[src/rtl/fp_pkg.sv]
// fp_pkg: shared state/class encodings, flag indices, binary32 defaults and helpers
//   state_t  : FSM states IDLE/MUL/NORM/DONE
//   cls_t    : operand classes zero/denorm/inf/NaN/normal
//   F_*      : bit positions inside the 4-bit flags word {invalid, overflow, underflow, inexact}
//   classify : class of an operand from its exponent/fraction summary bits
//   qnan     : canonical quiet NaN pattern for any EW/MW, right-aligned in 64 bits
package fp_pkg;
    typedef enum logic [1:0] {S_IDLE, S_MUL, S_NORM, S_DONE} state_t;
    typedef enum logic [2:0] {C_ZERO, C_DENORM, C_INF, C_NAN, C_NORM} cls_t;
    localparam int F_INV = 3;
    localparam int F_OVF = 2;
    localparam int F_UNF = 1;
    localparam int F_NX = 0;
    localparam int EW_DEF = 8;
    localparam int MW_DEF = 23;
    localparam int SW = MW_DEF + 1;
    localparam int BIAS = 2 ** (EW_DEF - 1) - 1;
    localparam int EXP_MAX = 2 ** EW_DEF - 1;
    function automatic cls_t classify(input logic exp_ones, input logic exp_zero, input logic frac_zero);
        return exp_ones ? (frac_zero ? C_INF : C_NAN) : exp_zero ? (frac_zero ? C_ZERO : C_DENORM) : C_NORM;
    endfunction
    function automatic logic [63:0] qnan(input int ew, input int mw);
        return (((64'd1 << ew) - 64'd1) << mw) | (64'd1 << (mw - 1));
    endfunction
endpackage

[src/rtl/fp_mul_iter_if.sv]
// fp_mul_iter_if: operand/result handshake bundle of the iterative FP multiplier
//   in_valid/in_ready/a/b       : operand side (master drives in_valid, a, b)
//   out_valid/out_ready/result/flags : result side (master drives out_ready)
//   master : operand-fetch / writeback view; slave : multiplier view
interface fp_mul_iter_if #(parameter int EW = 8, parameter int MW = 23);
    logic in_valid;
    logic in_ready;
    logic [EW+MW:0] a;
    logic [EW+MW:0] b;
    logic out_valid;
    logic out_ready;
    logic [EW+MW:0] result;
    logic [3:0] flags;
    modport master (output in_valid, a, b, out_ready, input in_ready, out_valid, result, flags);
    modport slave (input in_valid, a, b, out_ready, output in_ready, out_valid, result, flags);
endinterface

[src/rtl/fp_sig_mul_iter.sv]
// fp_sig_mul_iter: iterative shift-add significand multiplier, BPC multiplier bits per cycle
//   clk, reset : clock and synchronous active-high reset
//   start      : load a/b and begin; ignored fields are reloaded on every start
//   a, b       : SW-bit unsigned significands
//   busy       : iteration in progress
//   done       : high during the last iteration cycle; product is final after that edge
//   product    : 2*SW-bit result
module fp_sig_mul_iter #(
    parameter int SW = 24,
    parameter int BPC = 1
) (
    input logic clk,
    input logic reset,
    input logic start,
    input logic [SW-1:0] a,
    input logic [SW-1:0] b,
    output logic busy,
    output logic done,
    output logic [2*SW-1:0] product
);
    localparam int N = SW / BPC;
    localparam int CW = $clog2(N + 1);
    if (SW % BPC != 0) begin : g_bad_bpc
        $error("BPC must divide SW");
    end
    logic [2*SW-1:0] mcand;
    logic [SW-1:0] mplier;
    logic [CW-1:0] cnt;
    logic [2*SW-1:0] partial;
    // Partial product for the BPC low multiplier bits retired this cycle
    always_comb begin
        partial = '0;
        for (int i = 0; i < BPC; i++)
            partial = partial + ({2*SW{mplier[i]}} & (mcand << i));
    end
    assign done = busy && cnt == CW'(N - 1);
    always_ff @(posedge clk) begin
        if (reset) begin
            busy <= 1'b0;
            cnt <= '0;
            mcand <= '0;
            mplier <= '0;
            product <= '0;
        end else if (start) begin
            busy <= 1'b1;
            cnt <= '0;
            mcand <= {{SW{1'b0}}, a};
            mplier <= b;
            product <= '0;
        end else if (busy) begin
            product <= product + partial;
            mcand <= mcand << BPC;
            mplier <= mplier >> BPC;
            cnt <= cnt + 1'b1;
            busy <= !done;
        end
    end
endmodule

[src/rtl/fp_mul_iter.sv]
// fp_mul_iter: IEEE-754 multiplier, RNE, DAZ/FTZ, canonical qNaN, iterative significand product
//   clk, reset : clock and synchronous active-high reset (aborts any op in flight)
//   bus.slave  : in_valid/in_ready/a/b operand handshake; out_valid/out_ready/result/flags result handshake
//   flags      : {invalid, overflow, underflow, inexact}, valid with out_valid
module fp_mul_iter
    import fp_pkg::*;
#(
    parameter int EW = 8,
    parameter int MW = 23,
    parameter int BPC = 1
) (
    input logic clk,
    input logic reset,
    fp_mul_iter_if.slave bus
);
    localparam int W_SIG = MW + 1;
    localparam int PW = 2 * W_SIG;
    localparam int XW = EW + 2;
    localparam int E_BIAS = 2 ** (EW - 1) - 1;
    localparam int E_MAX = 2 ** EW - 1;
    localparam logic [63:0] QNAN64 = qnan(EW, MW);
    localparam logic [EW+MW:0] QNAN = QNAN64[EW+MW:0];
    state_t state, nstate;
    cls_t ca, cb, ca_r, cb_r;
    logic s_r;
    logic [EW-1:0] ea_r, eb_r;
    logic [EW+MW:0] res_r, res_n;
    logic [3:0] flg_r, flg_n;
    logic accept, mul_busy, mul_done;
    logic [PW-1:0] prod, ps;
    logic [XW-1:0] e0, e1, e2;
    logic [MW-1:0] frac, fr;
    logic hi, guard, sticky, rnd, carry, ovf, unf;
    logic nan_in, za, zb, ia, ib, zi, special;
    assign accept = state == S_IDLE && bus.in_valid;
    assign ca = classify(&bus.a[EW+MW-1:MW], ~|bus.a[EW+MW-1:MW], ~|bus.a[MW-1:0]);
    assign cb = classify(&bus.b[EW+MW-1:MW], ~|bus.b[EW+MW-1:MW], ~|bus.b[MW-1:0]);
    // Hidden bit only for normals; specials are resolved in NORM so their product is don't-care
    fp_sig_mul_iter #(.SW(W_SIG), .BPC(BPC)) u_sig (
        .clk(clk),
        .reset(reset),
        .start(accept),
        .a({ca == C_NORM, bus.a[MW-1:0]}),
        .b({cb == C_NORM, bus.b[MW-1:0]}),
        .busy(mul_busy),
        .done(mul_done),
        .product(prod)
    );
    always_comb begin
        nstate = state;
        nstate = state == S_IDLE ? (bus.in_valid ? S_MUL : S_IDLE)
               : state == S_MUL ? (mul_done || !mul_busy ? S_NORM : S_MUL)
               : state == S_NORM ? S_DONE
               : (bus.out_ready ? S_IDLE : S_DONE);
        bus.in_ready = state == S_IDLE;
        bus.out_valid = state == S_DONE;
        bus.result = res_r;
        bus.flags = flg_r;
    end
    // Normalise and round; exponent carried as EW+2 bits so its sign bit flags underflow
    always_comb begin
        hi = prod[PW-1];
        ps = hi ? prod : prod << 1;
        frac = ps[PW-2 -: MW];
        guard = ps[PW-2-MW];
        sticky = |ps[PW-3-MW:0];
        rnd = guard && (sticky || frac[0]);
        e0 = {2'b00, ea_r} + {2'b00, eb_r} - XW'(E_BIAS);
        e1 = e0 + {{(XW-1){1'b0}}, hi};
        {carry, fr} = {1'b0, frac} + {{MW{1'b0}}, rnd};
        e2 = e1 + {{(XW-1){1'b0}}, carry};
        ovf = !e2[XW-1] && e2 >= XW'(E_MAX);
        unf = e2[XW-1] || e2 == '0;
        nan_in = ca_r == C_NAN || cb_r == C_NAN;
        za = ca_r == C_ZERO || ca_r == C_DENORM;
        zb = cb_r == C_ZERO || cb_r == C_DENORM;
        ia = ca_r == C_INF;
        ib = cb_r == C_INF;
        zi = (za && ib) || (ia && zb);
        special = nan_in || ia || ib || za || zb;
        res_n = nan_in || zi ? QNAN
              : ia || ib || (!special && ovf) ? {s_r, {EW{1'b1}}, {MW{1'b0}}}
              : za || zb || unf ? {s_r, {(EW+MW){1'b0}}}
              : {s_r, e2[EW-1:0], fr};
        flg_n = '0;
        flg_n[F_INV] = zi && !nan_in;
        flg_n[F_OVF] = !special && ovf;
        flg_n[F_UNF] = !special && !ovf && unf;
        flg_n[F_NX] = !special && (ovf || unf || guard || sticky);
    end
    always_ff @(posedge clk) begin
        if (reset) begin
            state <= S_IDLE;
            ca_r <= C_ZERO;
            cb_r <= C_ZERO;
            s_r <= 1'b0;
            ea_r <= '0;
            eb_r <= '0;
            res_r <= '0;
            flg_r <= '0;
        end else begin
            state <= nstate;
            if (accept) begin
                ca_r <= ca;
                cb_r <= cb;
                s_r <= bus.a[EW+MW] ^ bus.b[EW+MW];
                ea_r <= bus.a[EW+MW-1:MW];
                eb_r <= bus.b[EW+MW-1:MW];
            end
            if (state == S_NORM) begin
                res_r <= res_n;
                flg_r <= flg_n;
            end
        end
    end
endmodule
[src/flat_wrapper.sv]
// flat-port wrapper written by rule: the top's interface ports become plain ports
module fp_mul_iter_flat import fp_pkg::*;
#(
    parameter int EW = 8,
    parameter int MW = 23,
    parameter int BPC = 1
)
  (clk, reset, bus_in_valid, bus_a, bus_b, bus_out_ready, bus_in_ready, bus_out_valid, bus_result, bus_flags);
  fp_mul_iter_if #(.EW(EW), .MW(MW)) bus_i ();
  input logic clk;
  input logic reset;
  input wire logic [$bits(bus_i.in_valid)-1:0] bus_in_valid;
  input wire logic [$bits(bus_i.a)-1:0] bus_a;
  input wire logic [$bits(bus_i.b)-1:0] bus_b;
  input wire logic [$bits(bus_i.out_ready)-1:0] bus_out_ready;
  output wire logic [$bits(bus_i.in_ready)-1:0] bus_in_ready;
  output wire logic [$bits(bus_i.out_valid)-1:0] bus_out_valid;
  output wire logic [$bits(bus_i.result)-1:0] bus_result;
  output wire logic [$bits(bus_i.flags)-1:0] bus_flags;
  assign bus_i.in_valid = bus_in_valid;
  assign bus_i.a = bus_a;
  assign bus_i.b = bus_b;
  assign bus_i.out_ready = bus_out_ready;
  assign bus_in_ready = bus_i.in_ready;
  assign bus_out_valid = bus_i.out_valid;
  assign bus_result = bus_i.result;
  assign bus_flags = bus_i.flags;
  fp_mul_iter #(.EW(EW), .MW(MW), .BPC(BPC)) u_core (.clk(clk), .reset(reset), .bus(bus_i));
endmodule
[config.mk]
export PLATFORM = asap7
export DESIGN_NAME = fp_mul_iter_flat
export DESIGN_NICKNAME = d
export VERILOG_FILES = /design/src/rtl/fp_pkg.sv /design/src/rtl/fp_mul_iter_if.sv /design/src/rtl/fp_sig_mul_iter.sv /design/src/rtl/fp_mul_iter.sv /design/src/flat_wrapper.sv
export SDC_FILE = /design/constraint.sdc
export NUM_CORES = 1
export LEC_CHECK = 0
export BUFFER_PORTS_ARGS = -buffer_cell BUFx3_ASAP7_75t_R
export CORE_MARGIN = 1.5
export CORE_UTILIZATION = 55
export CORNER = BC
export DETAILED_ROUTE_END_ITERATION = 6
export PLACE_DENSITY_LB_ADDON = 0.25
export SETUP_SLACK_MARGIN = 5.0
export SKIP_CTS_REPAIR_TIMING = 1
export SLEW_MARGIN = 10
export SYNTH_ARGS = -nofsm -noshare
export SYNTH_HDL_FRONTEND = slang
export SYNTH_SLANG_ARGS = --single-unit
[constraint.sdc]
# times in ps, capacitances in fF
create_clock -name clk -period 570 [get_ports clk]
set_input_delay 57 -clock clk [delete_from_list [all_inputs] [get_ports clk]]
set_output_delay 57 -clock clk [all_outputs]
set_load 1 [all_outputs]
Word level (Yosys, flattened, before mapping)
Index checks and enable logic that the tools add are counted.

word-level totals
  register bits = 187
  input port bits = 68
  output and inout port bits = 38
  word-level logic and storage cells = 109

operators by class
  $add $sub $neg = 7
  $lt $le $gt $ge = 1
  eq/ne operators = 12
  muxes and demuxes = 24
  bitwise gates (word level) = 2
  reductions and logical operators = 49

operators by type and width
  operator                                                                 count
  24-bit 2-to-1 mux                                                        4
  23-bit OR reduction                                                      3
  31-bit 2-to-1 mux                                                        2
  48-bit adder                                                             1
  48-bit AND                                                               1
  47-bit 2-to-1 mux                                                        1
  32-bit 2-to-1 mux                                                        1
  23-bit by 1-bit adder with 24-bit output                                 1
  10-bit by 1-bit adder with 10-bit output                                 2
  1-bit logical OR                                                         19
  8-bit AND reduction                                                      2
  8-bit OR reduction                                                       2
  3-bit by 2-bit equality test with 1-bit output (second input constant)   4
  3-bit 2-to-1 mux                                                         4
  1-bit logical AND                                                        11
  10-bit by 8-bit >= comparator with 1-bit output (second input constant)  1
  10-bit logical NOT                                                       1
  2-bit 2-to-1 mux                                                         5
  10-bit by 7-bit subtractor with 10-bit output (second input constant)    1
  8-bit by 8-bit adder with 9-bit output                                   1
  1-bit 2-to-1 mux                                                         7
  3-bit by 1-bit equality test with 1-bit output (second input constant)   2
  3-bit equality test (second input constant)                              2
  1-bit logical NOT                                                        6
  other kinds (9)                                                          11

Longest topological paths before layout
Gate-level depths: netlist of run 1.

  word-level depth = 12
  gate-level depth with buffers = 22
  gate-level depth less buffers = 19

By module
A second synthesis of run 1 with hierarchy kept.

second synthesis, totals
  cell total of the unflattened synthesis = 2026
  area, all modules = 238.922 sq um

by module, submodules not included
  module           times used  cells each  area an instance (sq um)  sequential area each (sq um)
  fp_sig_mul_iter  1           1515        175.660                   36.742
  fp_mul_iter      1           511         63.263                    17.788

Worst setup path after synthesis of run 1
Ideal clock, no wire load.

  path kind = register -> register
  from = register u_core.u_sig.mplier[0]
  to = register u_core.u_sig.product[44]
  setup time = 15.3 ps
  arrival = 495.6 ps
  data required time = 554.7 ps
  setup slack = 59.1 ps
  cell stages (with the launch flop) = 21
  path buffers = 7
  clock period less this slack = 510.9 ps
  path through = DFFHQNx1 BUFx3 BUFx2 BUFx2 BUFx2 BUFx2 BUFx2 BUFx2 OR3x1 FAx1 OA211x2 OR4x1 AO21x1 AND4x1 OA211x2 OA21x2 OR3x1 AO32x1 XOR2x2 AO21x1 AND3x1

between the ends
  cells in the longest elaborated chain, start to end = 2

ends and longest elaborated chain
  element                 line                   text
  start, declared         fp_sig_mul_iter.sv:27  logic [SW-1:0] mplier;
  start signal, assigned  fp_sig_mul_iter.sv:53  mplier <= mplier >> BPC;
  48-bit AND              fp_sig_mul_iter.sv:34  partial = partial + ({2*SW{mplier[i]}} & (mcand << i));
  48-bit adder            fp_sig_mul_iter.sv:51  product <= product + partial;
  end signal, assigned    fp_sig_mul_iter.sv:51
  end, declared           fp_sig_mul_iter.sv:19  output logic [2*SW-1:0] product

No other way between the ends.
A chain may end at the register's enable or synchronous reset.

Worst setup path in the final report of run 1
  from = register u_core.u_sig.product[47]
  to = register u_core.res_r[11], in the netlist u_core.bus.result[11]

between the ends
  cells in the longest elaborated chain, start to end = 12
  elaborated cells between the ends (all ways) = 18
  classes of those cells = add/sub (3); order compare (1); mux (4); reduce/logical (10)

ends and longest elaborated chain
  element                                                                        line                                  text
  47-bit 2-to-1 mux                                                              fp_mul_iter.sv:63                     ps = hi ? prod : prod << 1;
  23-bit OR reduction                                                            fp_mul_iter.sv:66                     sticky = |ps[PW-3-MW:0];
  1-bit logical OR                                                               fp_mul_iter.sv:67                     rnd = guard && (sticky || frac[0]);
  1-bit logical AND                                                              fp_mul_iter.sv:67
  23-bit by 1-bit adder with 24-bit output                                       fp_mul_iter.sv:70                     {carry, fr} = {1'b0, frac} + {{MW{1'b0}}, rnd};
  10-bit by 1-bit adder with 10-bit output                                       fp_mul_iter.sv:71                     e2 = e1 + {{(XW-1){1'b0}}, carry};
  10-bit by 8-bit >= comparator with 1-bit output, or another cell as far along  fp_mul_iter.sv:72                     ovf = !e2[XW-1] && e2 >= XW'(E_MAX);
  1-bit logical AND / 1-bit logical OR (equally long branches)                   fp_mul_iter.sv:72, fp_mul_iter.sv:73
  1-bit logical AND / 1-bit logical OR (equally long branches)                   fp_mul_iter.sv:82, fp_mul_iter.sv:83
  1-bit logical OR / 31-bit 2-to-1 mux (equally long branches)                   fp_mul_iter.sv:82, fp_mul_iter.sv:83
  31-bit 2-to-1 mux *                                                            fp_mul_iter.sv:82                     : ia || ib || (!special && ovf) ? {s_r, {EW{1'b1}}, {MW{1'b0}}}
  32-bit 2-to-1 mux *                                                            fp_mul_iter.sv:81                     res_n = nan_in || zi ? QNAN
  end signal, assigned                                                           fp_mul_iter.sv:111                    res_r <= res_n;
  end, declared                                                                  fp_mul_iter.sv:27                     logic [EW+MW:0] res_r, res_n;

Mark *: on every way between the ends. The rest lies on a longest branch, timed or not.

==> flow_metrics.py, run 1 <==
metrics = {
    "power": {
        "powerDensity_mw_per_mm2": 6250,
        "ir_drop_v": 0.00263,
        "p_leak_nw": 165,
    },
    "detailed_routing": {
        "drt-initial-drc-count": 510,
        "ant_nets": 0,
        "avgViaCountPerCell": 8.04,
        "drc": 0,
        "first_pass_iters": 6,
        "vias": 16300,
        "totalWireLength_um": 4610,
        "avgRoutedWirePerCell_um": 2.27,
    },
    "grt": {
        "global_route.overflow_total": 0,
        "grt_pass1_wl_um": 7270,
        "grt_max_degree": 109,
        "grt_pass1_vias": 14800,
        "grt.total_usage_pct": 10.4,
    },
    "finish": {
        "final_util_pct": 59.1,
        "final_nets": 1948,
        "multiInputGateArea_um2": 147,
        "antennaDiodeCount": 0,
        "n_fill_cell": 2244,
        "instances_no_fill": 2034,
        "area_growth_pct": 5.27,
        "ff_latch_area_um2": 54.6,
        "drive_gt1_share_pct": 39.4,
    },
    "die": {
        "die_h_um": 23.1,
        "io_pins": 106,
        "dieArea_um2": 532,
        "row_count": 73,
        "core_um2": 395,
        "start_util_pct": 56.1,
        "die_w_um": 23.1,
    },
    "yosys": {
        "seq_area_frac_synth_pct": 24.6,
        "synth_nets": 1948,
        "yosysWarningCount": 1,
        "syn_area_per_cell_um2": 0.118,
        "synth_cells": 1875,
        "synth_commonest_cells": "DFFHQNx1 (187), INVx1 (174), NAND2x1 (156)",
        "synth.cell_area_um2": 222,
        "synth.most_common_cell": "DFFHQNx1",
        "yosysTopAreaCell": "DFFHQNx1",
        "synth_top_area_share_pct": 24.6,
        "synth_ff_type": "DFFHQNx1",
        "synth_area_leaders": "DFFHQNx1 (25%), XNOR2x2 (6.5%), NAND2x1 (6.2%)",
        "ys_ff_latch": 187,
        "synth_cell_type_count": 50,
        "async_flop_share_pct": 0,
    },
    "critical_path": {
        "crit_path_end_kind": "register",
        "path_max_fanout": 19,
        "crit_type": "register to register",
        "critPathMaxStageDelay_ps": 47,
        "cp_cell_sequence": "BUFx6f > AND2x4 > AO21x1 > OR5x1 > NOR3x2 > AND4x2 > XOR2x2 > AND2x2 > FAx1 > NOR2x1 > AND2x2 > NAND2x1 > OR2x2 > XNOR2x2 > AND4x1 > MAJx2 > AND2x4 > AOI221x1 > NAND3x2 > BUFx3 > OAI22x1",
        "cp-start-kind": "register",
        "cp_slowest_cell": "DFFHQNx1",
        "critPathBufInv": 2,
        "arrival_ps": 599,
        "worstPathRequired_ps": 630,
        "cp_top_family": "simple AND/OR/NAND/NOR gates",
    },
    "timing": {
        "skew_ps": 7.56,
        "max_freq_mhz": 1850,
        "worst_slack_ps": 30.5,
        "worst_pin_slew_ps": 235,
        "setup_viol": 0,
        "finalWorstPathRequiredPeriod_ps": 539,
        "relSlewSlack_pct": 26.6,
        "final_hold_viol_count": 0,
        "rsz0062_at_grt": "no",
        "slew_violations": 0,
        "finalCritPeriodShare_pct": 94.6,
        "setup_tns_ps": 0,
    },
    "hold_path": {
        "hold_class": "input pin to register",
    },
    "placed_design": {
        "numPortBuffers": 105,
        "place_ws_ps": 38.7,
        "place_congestion": 0.602,
        "hpwl_um": 3410,
        "dp.cells": 1999,
    },
    "cts": {
        "path_clk_slew_ps": 17,
        "clock_latency_ps": 71,
        "clockBufferDepth": 2,
        "cts_buffers": 17,
        "root_buffer": "BUFx4",
        "htree_levels": 4,
        "cts_tree": "built",
        "clock_sinks": 187,
    },
    "job": {
        "drv_cap": 0,
    },
    "status": {
        "status": "finished clean",
    },
}
[worst register-to-register path: cells and delay by family (launching register included)]
family | cells | stage delay, ps
DFF | 1 | 47
xor gates and xnor gates | 2 | 44
AOI/OAI and AO/OA | 3 | 57
adders and majority gates | 2 | 42
buffers and inverters | 2 | 60
and+or+nand+nor | 12 | 281
[per-stage QoR]
step                hold WS [ps]  cell area (µm²)  power, mW
floorplan                   34.4              222      0.937
global placement            35.4              226      0.978
detailed placement          35.5              226      0.981
CTS                       -0.256              233       1.46
global route                1.08              233       1.50
finish                      7.42              233       1.46
[layout by cell type, fill, tap and decap left out, types with 27 or more instances in the layout]
cell	n
AND3x1	57
NOR2x1	92
DFFHQNx1	185
AND2x2	150
OAI22x1	30
BUFx3	130
OA211x2	117
AO22x1	27
MAJx2	42
OR2x2	63
XNOR2x2	90
AO21x1	144
INVx1	173
OAI21x1	68
XOR2x2	36
OR4x1	29
NAND2x1	155
OA21x2	45
OR3x1	69
[cells by family (layout without fill, tap and decap cells)]
kind of cell | after synthesis | count (layout) | synth area share (%)
buffers and inverters | 331 | 344 | 8.88
DFF | 187 | 187 | 24.6
xor gates and xnor gates | 127 | 127 | 9.20
adders and majority gates | 47 | 47 | 2.95
and+or+nand+nor | 668 | 668 | 27.6
AOI/OAI and AO/OA | 515 | 515 | 26.8
[worst paths after layout]
path                                 start               endpoint  slack [ps]  cells past startpoint
hold / removal                   bus_b[25]         u_core.eb_r[2]           7                      2
setup reg to reg  u_core.u_sig.product[47]  u_core.bus.result[11]          31                     21
hold reg to reg       u_core.bus.result[2]   u_core.bus.result[2]          35                      1
setup / recovery  u_core.u_sig.product[47]  u_core.bus.result[11]          31                     21
[final cells by class]
class                      instances  share of cell area (%)
inverter                         175                    3.30
multi-input combinational       1357                    63.2
sequential                       187                    23.4
tap                              146                    1.83
timing repair buffer             137                    5.22
clock buffer                      21                    2.11
clock inverter                    11                   0.913
[routing by layer]
metal | track usage, % | part of all wire [%] | vias to the layer above | wire length [µm]
M5 | 2.51 | 2.1 | 0 | 99
M6 | 0 | 0 | 0 | 0
M1 | - | - | 6428 | -
M2 | 23.9 | 39 | 9066 | 1820
M3 | 21.4 | 50 | 773 | 2330
M4 | 2.65 | 8.0 | 80 | 368
M7 | 0 | 0 | - | 0
[sequential cells by signal (all words and copies together) (netlist names)]
| name | flops |
|---|---|
| u_core.u_sig.mcand | 48 |
| u_core.u_sig.product | 48 |
| u_core.bus.result | 32 |
| u_core.u_sig.mplier | 24 |
| u_core.ea_r | 8 |
| u_core.eb_r | 8 |
| u_core.u_sig.cnt | 5 |
| u_core.bus.flags | 4 |
| u_core.ca_r | 3 |
| u_core.cb_r | 3 |
| u_core.state | 2 |
| u_core.s_r | 1 |
| u_core.u_sig.busy | 1 |
[report_power, final]
group | switching (mW) | internal (mW)
logic | 0.184 | 0.184
registers | 0.0499 | 0.549
clock network | 0.224 | 0.266
Power figures use the tool's default switching activity.
==> inputs of run 2 (changes only) <==
Settings changed: CELL_PAD_IN_SITES_DETAIL_PLACEMENT set to 1, CELL_PAD_IN_SITES_GLOBAL_PLACEMENT set to 2, CORE_UTILIZATION 55 to 40.
==> flow_metrics.py, run 2 (same netlist as run 1, synthesis figures left out) <==
metrics = {
    "grt": {
        "grt_pass1_vias": 15400,
        "grt.total_usage_pct": 8.97,
        "grt_pass1_wl_um": 8170,
        "global_route.overflow_total": 0,
        "grt_max_degree": 109,
    },
    "critical_path": {
        "critPathMaxStageDelay_ps": 59,
        "reg2reg_depth": 21,
        "worstPathRequired_ps": 617,
        "cp_num_cells": 21,
        "worstSetupStartpoint": "u_core.u_sig.product[47]",
        "crit_path_end_kind": "register",
        "cp_slowest_cell": "DFFHQNx2",
        "endpoint": "u_core.bus.result[9]",
        "critPathMostFrequentCell": "AND2x2",
        "r2r-end": "u_core.bus.result[9]",
        "arrival_ps": 583,
        "path_max_fanout": 21,
        "critPathBufInv": 2,
        "crit_type": "register to register",
        "cp_top_family": "simple AND/OR/NAND/NOR gates",
        "cp-start-kind": "register",
        "r2r-start": "u_core.u_sig.product[47]",
        "cp_cell_sequence": "BUFx3 > AND2x2 > AO21x1 > NOR2x1 > AND2x2 > AND4x2 > XOR2x2 > AND2x2 > FAx1 > NOR2x1 > AND2x2 > NAND2x1 > OR2x2 > XNOR2x2 > AND4x1 > MAJx2 > AND2x4 > AOI221x1 > NAND3x2 > BUFx6f > OAI22x1",
        "r2r_slack_ps": 34,
    },
    "finish": {
        "final_util_pct": 43.3,
        "drive_gt1_share_pct": 39.3,
        "final_nets": 1943,
        "area_growth_pct": 6.69,
        "mostFrequentLayoutCell": "DFFHQNx1",
        "layout_common_cells": "DFFHQNx1 (184), INVx1 (173), NAND2x1 (155), AND2x2 (150), AO21x1 (144)",
        "instances_no_fill": 2055,
        "antennaDiodeCount": 0,
    },
    "power": {
        "power_frac_seq_pct": 38.4,
        "p_leak_nw": 166,
        "pwr-share-clk_pct": 38.1,
        "powerDensity_mw_per_mm2": 6650,
        "p_sw_share_pct": 32.6,
        "internal_power_mw": 1.06,
        "p_switching_mw": 0.512,
        "p_comb_share_pct": 23.5,
        "ir_drop_v": 0.00260,
    },
    "timing": {
        "final_hold_viol_count": 0,
        "worst_pin_slew_ps": 242,
        "setup_tns_ps": 0,
        "relSlewSlack_pct": 24.3,
        "max_freq_mhz": 1870,
        "skew_ps": 10.9,
        "rsz0062_at_grt": "no",
        "slew_violations": 0,
        "setup_viol": 0,
        "finalWorstPathRequiredPeriod_ps": 536,
        "finalCritPeriodShare_pct": 94.0,
    },
    "detailed_routing": {
        "drt-initial-drc-count": 392,
        "totalWireLength_um": 5260,
        "vias": 16400,
        "ant_nets": 0,
        "avgViaCountPerCell": 7.99,
        "first_pass_iters": 4,
        "drc": 0,
        "avgRoutedWirePerCell_um": 2.56,
    },
    "cts": {
        "clock_sinks": 187,
        "path_clk_slew_ps": 13,
        "root_buffer": "BUFx8",
        "cts_tree": "built",
        "htree_levels": 4,
        "clockBufferDepth": 2,
        "clock_latency_ps": 68,
        "cts_buffers": 17,
    },
    "die": {
        "row_count": 86,
        "io_pins": 106,
        "start_util_pct": 40.6,
        "die_h_um": 26.5,
        "core_um2": 545,
        "dieArea_um2": 704,
        "die_w_um": 26.5,
    },
    "placed_design": {
        "hpwl_um": 3870,
        "place_congestion": 0.564,
        "dp.cells": 2023,
        "numPortBuffers": 105,
    },
    "hold_path": {
        "hold_class": "input pin to register",
    },
    "status": {
        "status": "finished clean",
    },
    "job": {
        "drv_cap": 0,
    },
}
run 2: routing by layer:
layer / part of all wire, % / wire length, µm / global-route usage [%]
M2: 44 / 2330 / 21.3
M3: 49 / 2590 / 18.2
M4: 4.5 / 235 / 1.86
M5: 2.1 / 111 / 2.00
M6: 0 / 0 / 0
M7: 0 / 0 / 0
run 2: final cells by class:
| type | count | area, µm² |
|---|---|---|
| clock buffer | 18 | 5.74 |
| clock inverter | 14 | 4.13 |
| fill | 3484 | 309 |
| inverter | 175 | 7.71 |
| multi-input combinational | 1357 | 147 |
| sequential | 187 | 54.6 |
| tap | 172 | 5.02 |
| timing repair buffer | 132 | 11.7 |
run 2: worst min path at each step:
stage                     startpoint  slack (ps)                    end  cells past startpoint
4_1_cts                        reset           6    u_core.bus.flags[0]                      2
5_1_grt                        reset           4    u_core.bus.flags[0]                      2
2_1_floorplan   u_core.bus.result[0]          34   u_core.bus.result[0]                      1
3_5_place_dp   u_core.bus.result[15]          36  u_core.bus.result[15]                      1
3_3_place_gp   u_core.bus.result[15]          35  u_core.bus.result[15]                      1
6_report                       reset           8    u_core.bus.flags[0]                      2
run 2: power groups by stage:
stage | registers (mW) | clock network [mW] | logic [mW]
3_3_place_gp | 0.620 | 0 | 0.366
6_report | 0.604 | 0.599 | 0.369
2_1_floorplan | 0.594 | 0 | 0.343
4_1_cts | 0.604 | 0.606 | 0.370
3_5_place_dp | 0.620 | 0 | 0.368
5_1_grt | 0.606 | 0.623 | 0.387
run 2: worst reg2reg max path: stages (launching register included):
cell and delay (ps):
DFFHQNx2 59, BUFx3 33, AND2x2 33, AO21x1 22
NOR2x1 9, AND2x2 20, AND4x2 33, XOR2x2 22
AND2x2 15, FAx1 23, NOR2x1 18, AND2x2 21
NAND2x1 12, OR2x2 19, XNOR2x2 27, AND4x1 15
MAJx2 20, AND2x4 15, AOI221x1 27, NAND3x2 19
BUFx6f 31, OAI22x1 32
run 2: stage by stage:
step | hold slack (ps) | power [mW] | cell area (µm²) | setup slack (ps)
after floorplan | 34.4 | 0.937 | 222 | 59.1
after global placement | 35.3 | 0.985 | 226 | 22.0
after detailed placement | 35.5 | 0.988 | 226 | 15.6
after CTS | 6.27 | 1.58 | 236 | 20.5
after global routing | 3.75 | 1.62 | 236 | 17.3
final | 7.54 | 1.57 | 236 | 34.0
==> inputs of run 3 (changes only) <==
Settings changed: CORE_UTILIZATION 40 to 41, SYNTH_HIERARCHICAL set to 1, SYNTH_MINIMUM_KEEP_SIZE set to 0.
==> flow_metrics.py, run 3 <==
metrics = {
    "critical_path": {
        "crit_type": "register to register",
        "critPathMaxStageDelay_ps": 47,
        "r2r-end": "u_core/bus.result[9]",
        "path_max_fanout": 32,
        "r2r-start": "u_core/u_sig/product[47]",
        "cp_cell_sequence": "INVx1 > BUFx6f > AND2x2 > AO21x1 > AND4x1 > AND3x1 > AND4x1 > AND3x1 > AND5x1 > FAx1 > FAx1 > INVx1 > OR4x2 > AO22x2 > XOR2x2 > OR5x1 > OA31x2 > OR2x2 > AND4x2 > AO32x1",
        "r2r_slack_ps": 23,
        "arrival_ps": 599,
        "reg2reg_depth": 20,
        "cp-start-kind": "register",
        "cp_slowest_cell": "AND4x2",
        "crit_path_end_kind": "register",
        "worstPathRequired_ps": 622,
    },
    "placed_design": {
        "hpwl_um": 4290,
        "place_congestion": 0.569,
        "numPortBuffers": 105,
        "placed_area_um2": 241,
        "dp.cells": 2158,
    },
    "timing": {
        "worst_pin_slew_ps": 211,
        "rsz0062_at_grt": "no",
        "slew_violations": 0,
        "finalWorstPathRequiredPeriod_ps": 547,
        "final_hold_viol_count": 0,
        "skew_ps": 22.1,
        "setup_tns_ps": 0,
        "max_freq_mhz": 1830,
        "relSlewSlack_pct": 34.2,
        "setup_viol": 0,
        "finalCritPeriodShare_pct": 95.9,
    },
    "finish": {
        "mostFrequentLayoutCell": "DFFHQNx1",
        "drive_gt1_share_pct": 38.4,
        "final_area_um2": 252,
        "antennaDiodeCount": 0,
        "final_util_pct": 44.0,
        "area_growth_pct": 5.47,
        "layout_common_cells": "DFFHQNx1 (185), INVx1 (167), NAND2x1 (166), BUFx3 (130), AO21x1 (128)",
        "instances_no_fill": 2226,
        "final_nets": 2108,
    },
    "cts": {
        "clock_latency_ps": 76,
        "cts_buffers": 17,
        "cts_tree": "built",
        "path_clk_slew_ps": 14,
        "clockBufferDepth": 2,
        "clock_sinks": 187,
        "htree_levels": 4,
        "root_buffer": "BUFx8",
    },
    "die": {
        "die_h_um": 27.1,
        "start_util_pct": 41.8,
        "die_w_um": 27.1,
        "row_count": 88,
        "core_um2": 572,
        "dieArea_um2": 737,
        "io_pins": 106,
    },
    "detailed_routing": {
        "wl_m3_um": 2780,
        "topRoutingLayerUsed": "M5",
        "drt-initial-drc-count": 446,
        "ant_nets": 0,
        "drc": 0,
        "m2_length_um": 2550,
        "wl_m4_um": 295,
        "totalWireLength_um": 5760,
        "avgRoutedWirePerCell_um": 2.59,
        "first_pass_iters": 4,
        "vias": 17800,
        "avgViaCountPerCell": 7.99,
    },
    "yosys": {
        "synth_top_area_share_pct": 22.8,
        "synth.cell_area_um2": 239,
        "seq_area_frac_synth_pct": 22.8,
        "syn_area_per_cell_um2": 0.118,
        "synth_area_leaders": "DFFHQNx1 (23%), XNOR2x2 (6.3%), NAND2x1 (6.1%)",
        "synth.most_common_cell": "DFFHQNx1",
        "synth_cells": 2026,
        "ys_ff_latch": 187,
        "synth_commonest_cells": "DFFHQNx1 (187), INVx1 (169), NAND2x1 (166)",
        "yosysWarningCount": 34,
        "synth_cell_type_count": 52,
        "synth_nets": 2097,
        "yosysTopAreaCell": "DFFHQNx1",
        "synth_ff_type": "DFFHQNx1",
        "async_flop_share_pct": 0,
    },
    "hold_path": {
        "hold-path-endpoint": "u_core/u_sig/mplier[5]",
        "hold_class": "input pin to register",
        "min-delay-start": "bus_b[5]",
        "whs_path_depth": 4,
    },
    "power": {
        "p_leak_nw": 177,
        "internal_power_mw": 1.12,
        "p_comb_share_pct": 23.2,
        "finalPower_mw": 1.61,
        "ir_drop_v": 0.00248,
        "powerDensity_mw_per_mm2": 6390,
        "power_frac_seq_pct": 38.6,
        "p_switching_mw": 0.489,
        "p_sw_share_pct": 30.4,
        "pwr-share-clk_pct": 38.2,
    },
    "grt": {
        "grt_pass1_wl_um": 8850,
        "grt_max_degree": 71,
        "global_route.overflow_total": 0,
        "grt_pass1_vias": 16600,
        "grt.total_usage_pct": 9.28,
    },
    "status": {
        "status": "finished clean",
    },
    "job": {
        "drv_cap": 0,
    },
}
## run 3: through the flow
| stage | worst slack [ps] | hold slack (ps) |
|---|---|---|
| after CTS | 28.9 | 0.977 |
| after detailed placement | 26.4 | 42.6 |
| after floorplan | 50.9 | 39.1 |
| final | 23.3 | 6.06 |
| after global routing | 12.4 | 2.47 |
| after global placement | 31.0 | 42.6 |
## run 3: cell type report
cell class | count | area, µm²
clock buffers | 28 | 7.74
repair buffers | 169 | 14.4
well taps | 176 | 5.13
flip-flops and latches | 187 | 54.6
inverters | 170 | 7.48
multi-input cells | 1492 | 162
fillers | 3712 | 320
clock inverters | 4 | 0.365
## run 3: power by group through the flow
stage / Sequential, mW / Clock (mW) / Combinational (mW)
2_1_floorplan: 0.589 / 0 / 0.379
3_3_place_gp: 0.636 / 0 / 0.365
3_5_place_dp: 0.637 / 0 / 0.367
4_1_cts: 0.622 / 0.620 / 0.368
5_1_grt: 0.625 / 0.642 / 0.391
6_report: 0.621 / 0.616 / 0.373
## run 3: cells by family after synthesis
| family | share of synthesized area (%) |
|---|---|
| AO/OA/AOI/OAI | 27.6 |
| XOR/XNOR | 9.20 |
| adder cells (fa/ha/maj) | 2.67 |
| buffers and inverters | 9.29 |
| flip-flops | 22.8 |
| AND/OR/NAND/NOR | 28.4 |
## run 3: worst max-delay path, delay by kind of cell (launching register included)
family | cells | cell delay, ps
compound gates | 4 | 91
xor+xnor | 1 | 26
fa+ha+maj | 2 | 44
buf+inv | 3 | 44
flops | 1 | 35
simple gates | 10 | 271
## run 3: how the worst max path moves through the flow
stage	start	endpoint	slack, ps
after CTS	u_core/u_sig/product[47]	u_core/bus.result[6]	29
after global placement	u_core/u_sig/product[47]	u_core/bus.result[1]	31
after global routing	u_core/u_sig/product[47]	u_core/bus.result[7]	12
after floorplan	u_core/u_sig/product[47]	u_core/bus.result[11]	51
after detailed placement	u_core/u_sig/product[47]	u_core/bus.result[6]	26
final	u_core/u_sig/product[47]	u_core/bus.result[9]	23
## run 3: metal layers
layer / vias to the layer above / global-route usage (%)
M6: 0 / 0
M5: 0 / 1.98
M4: 96 / 1.84
M2: 10000 / 22.6
M1: 7034 / -
M3: 633 / 18.5
M7: - / 0
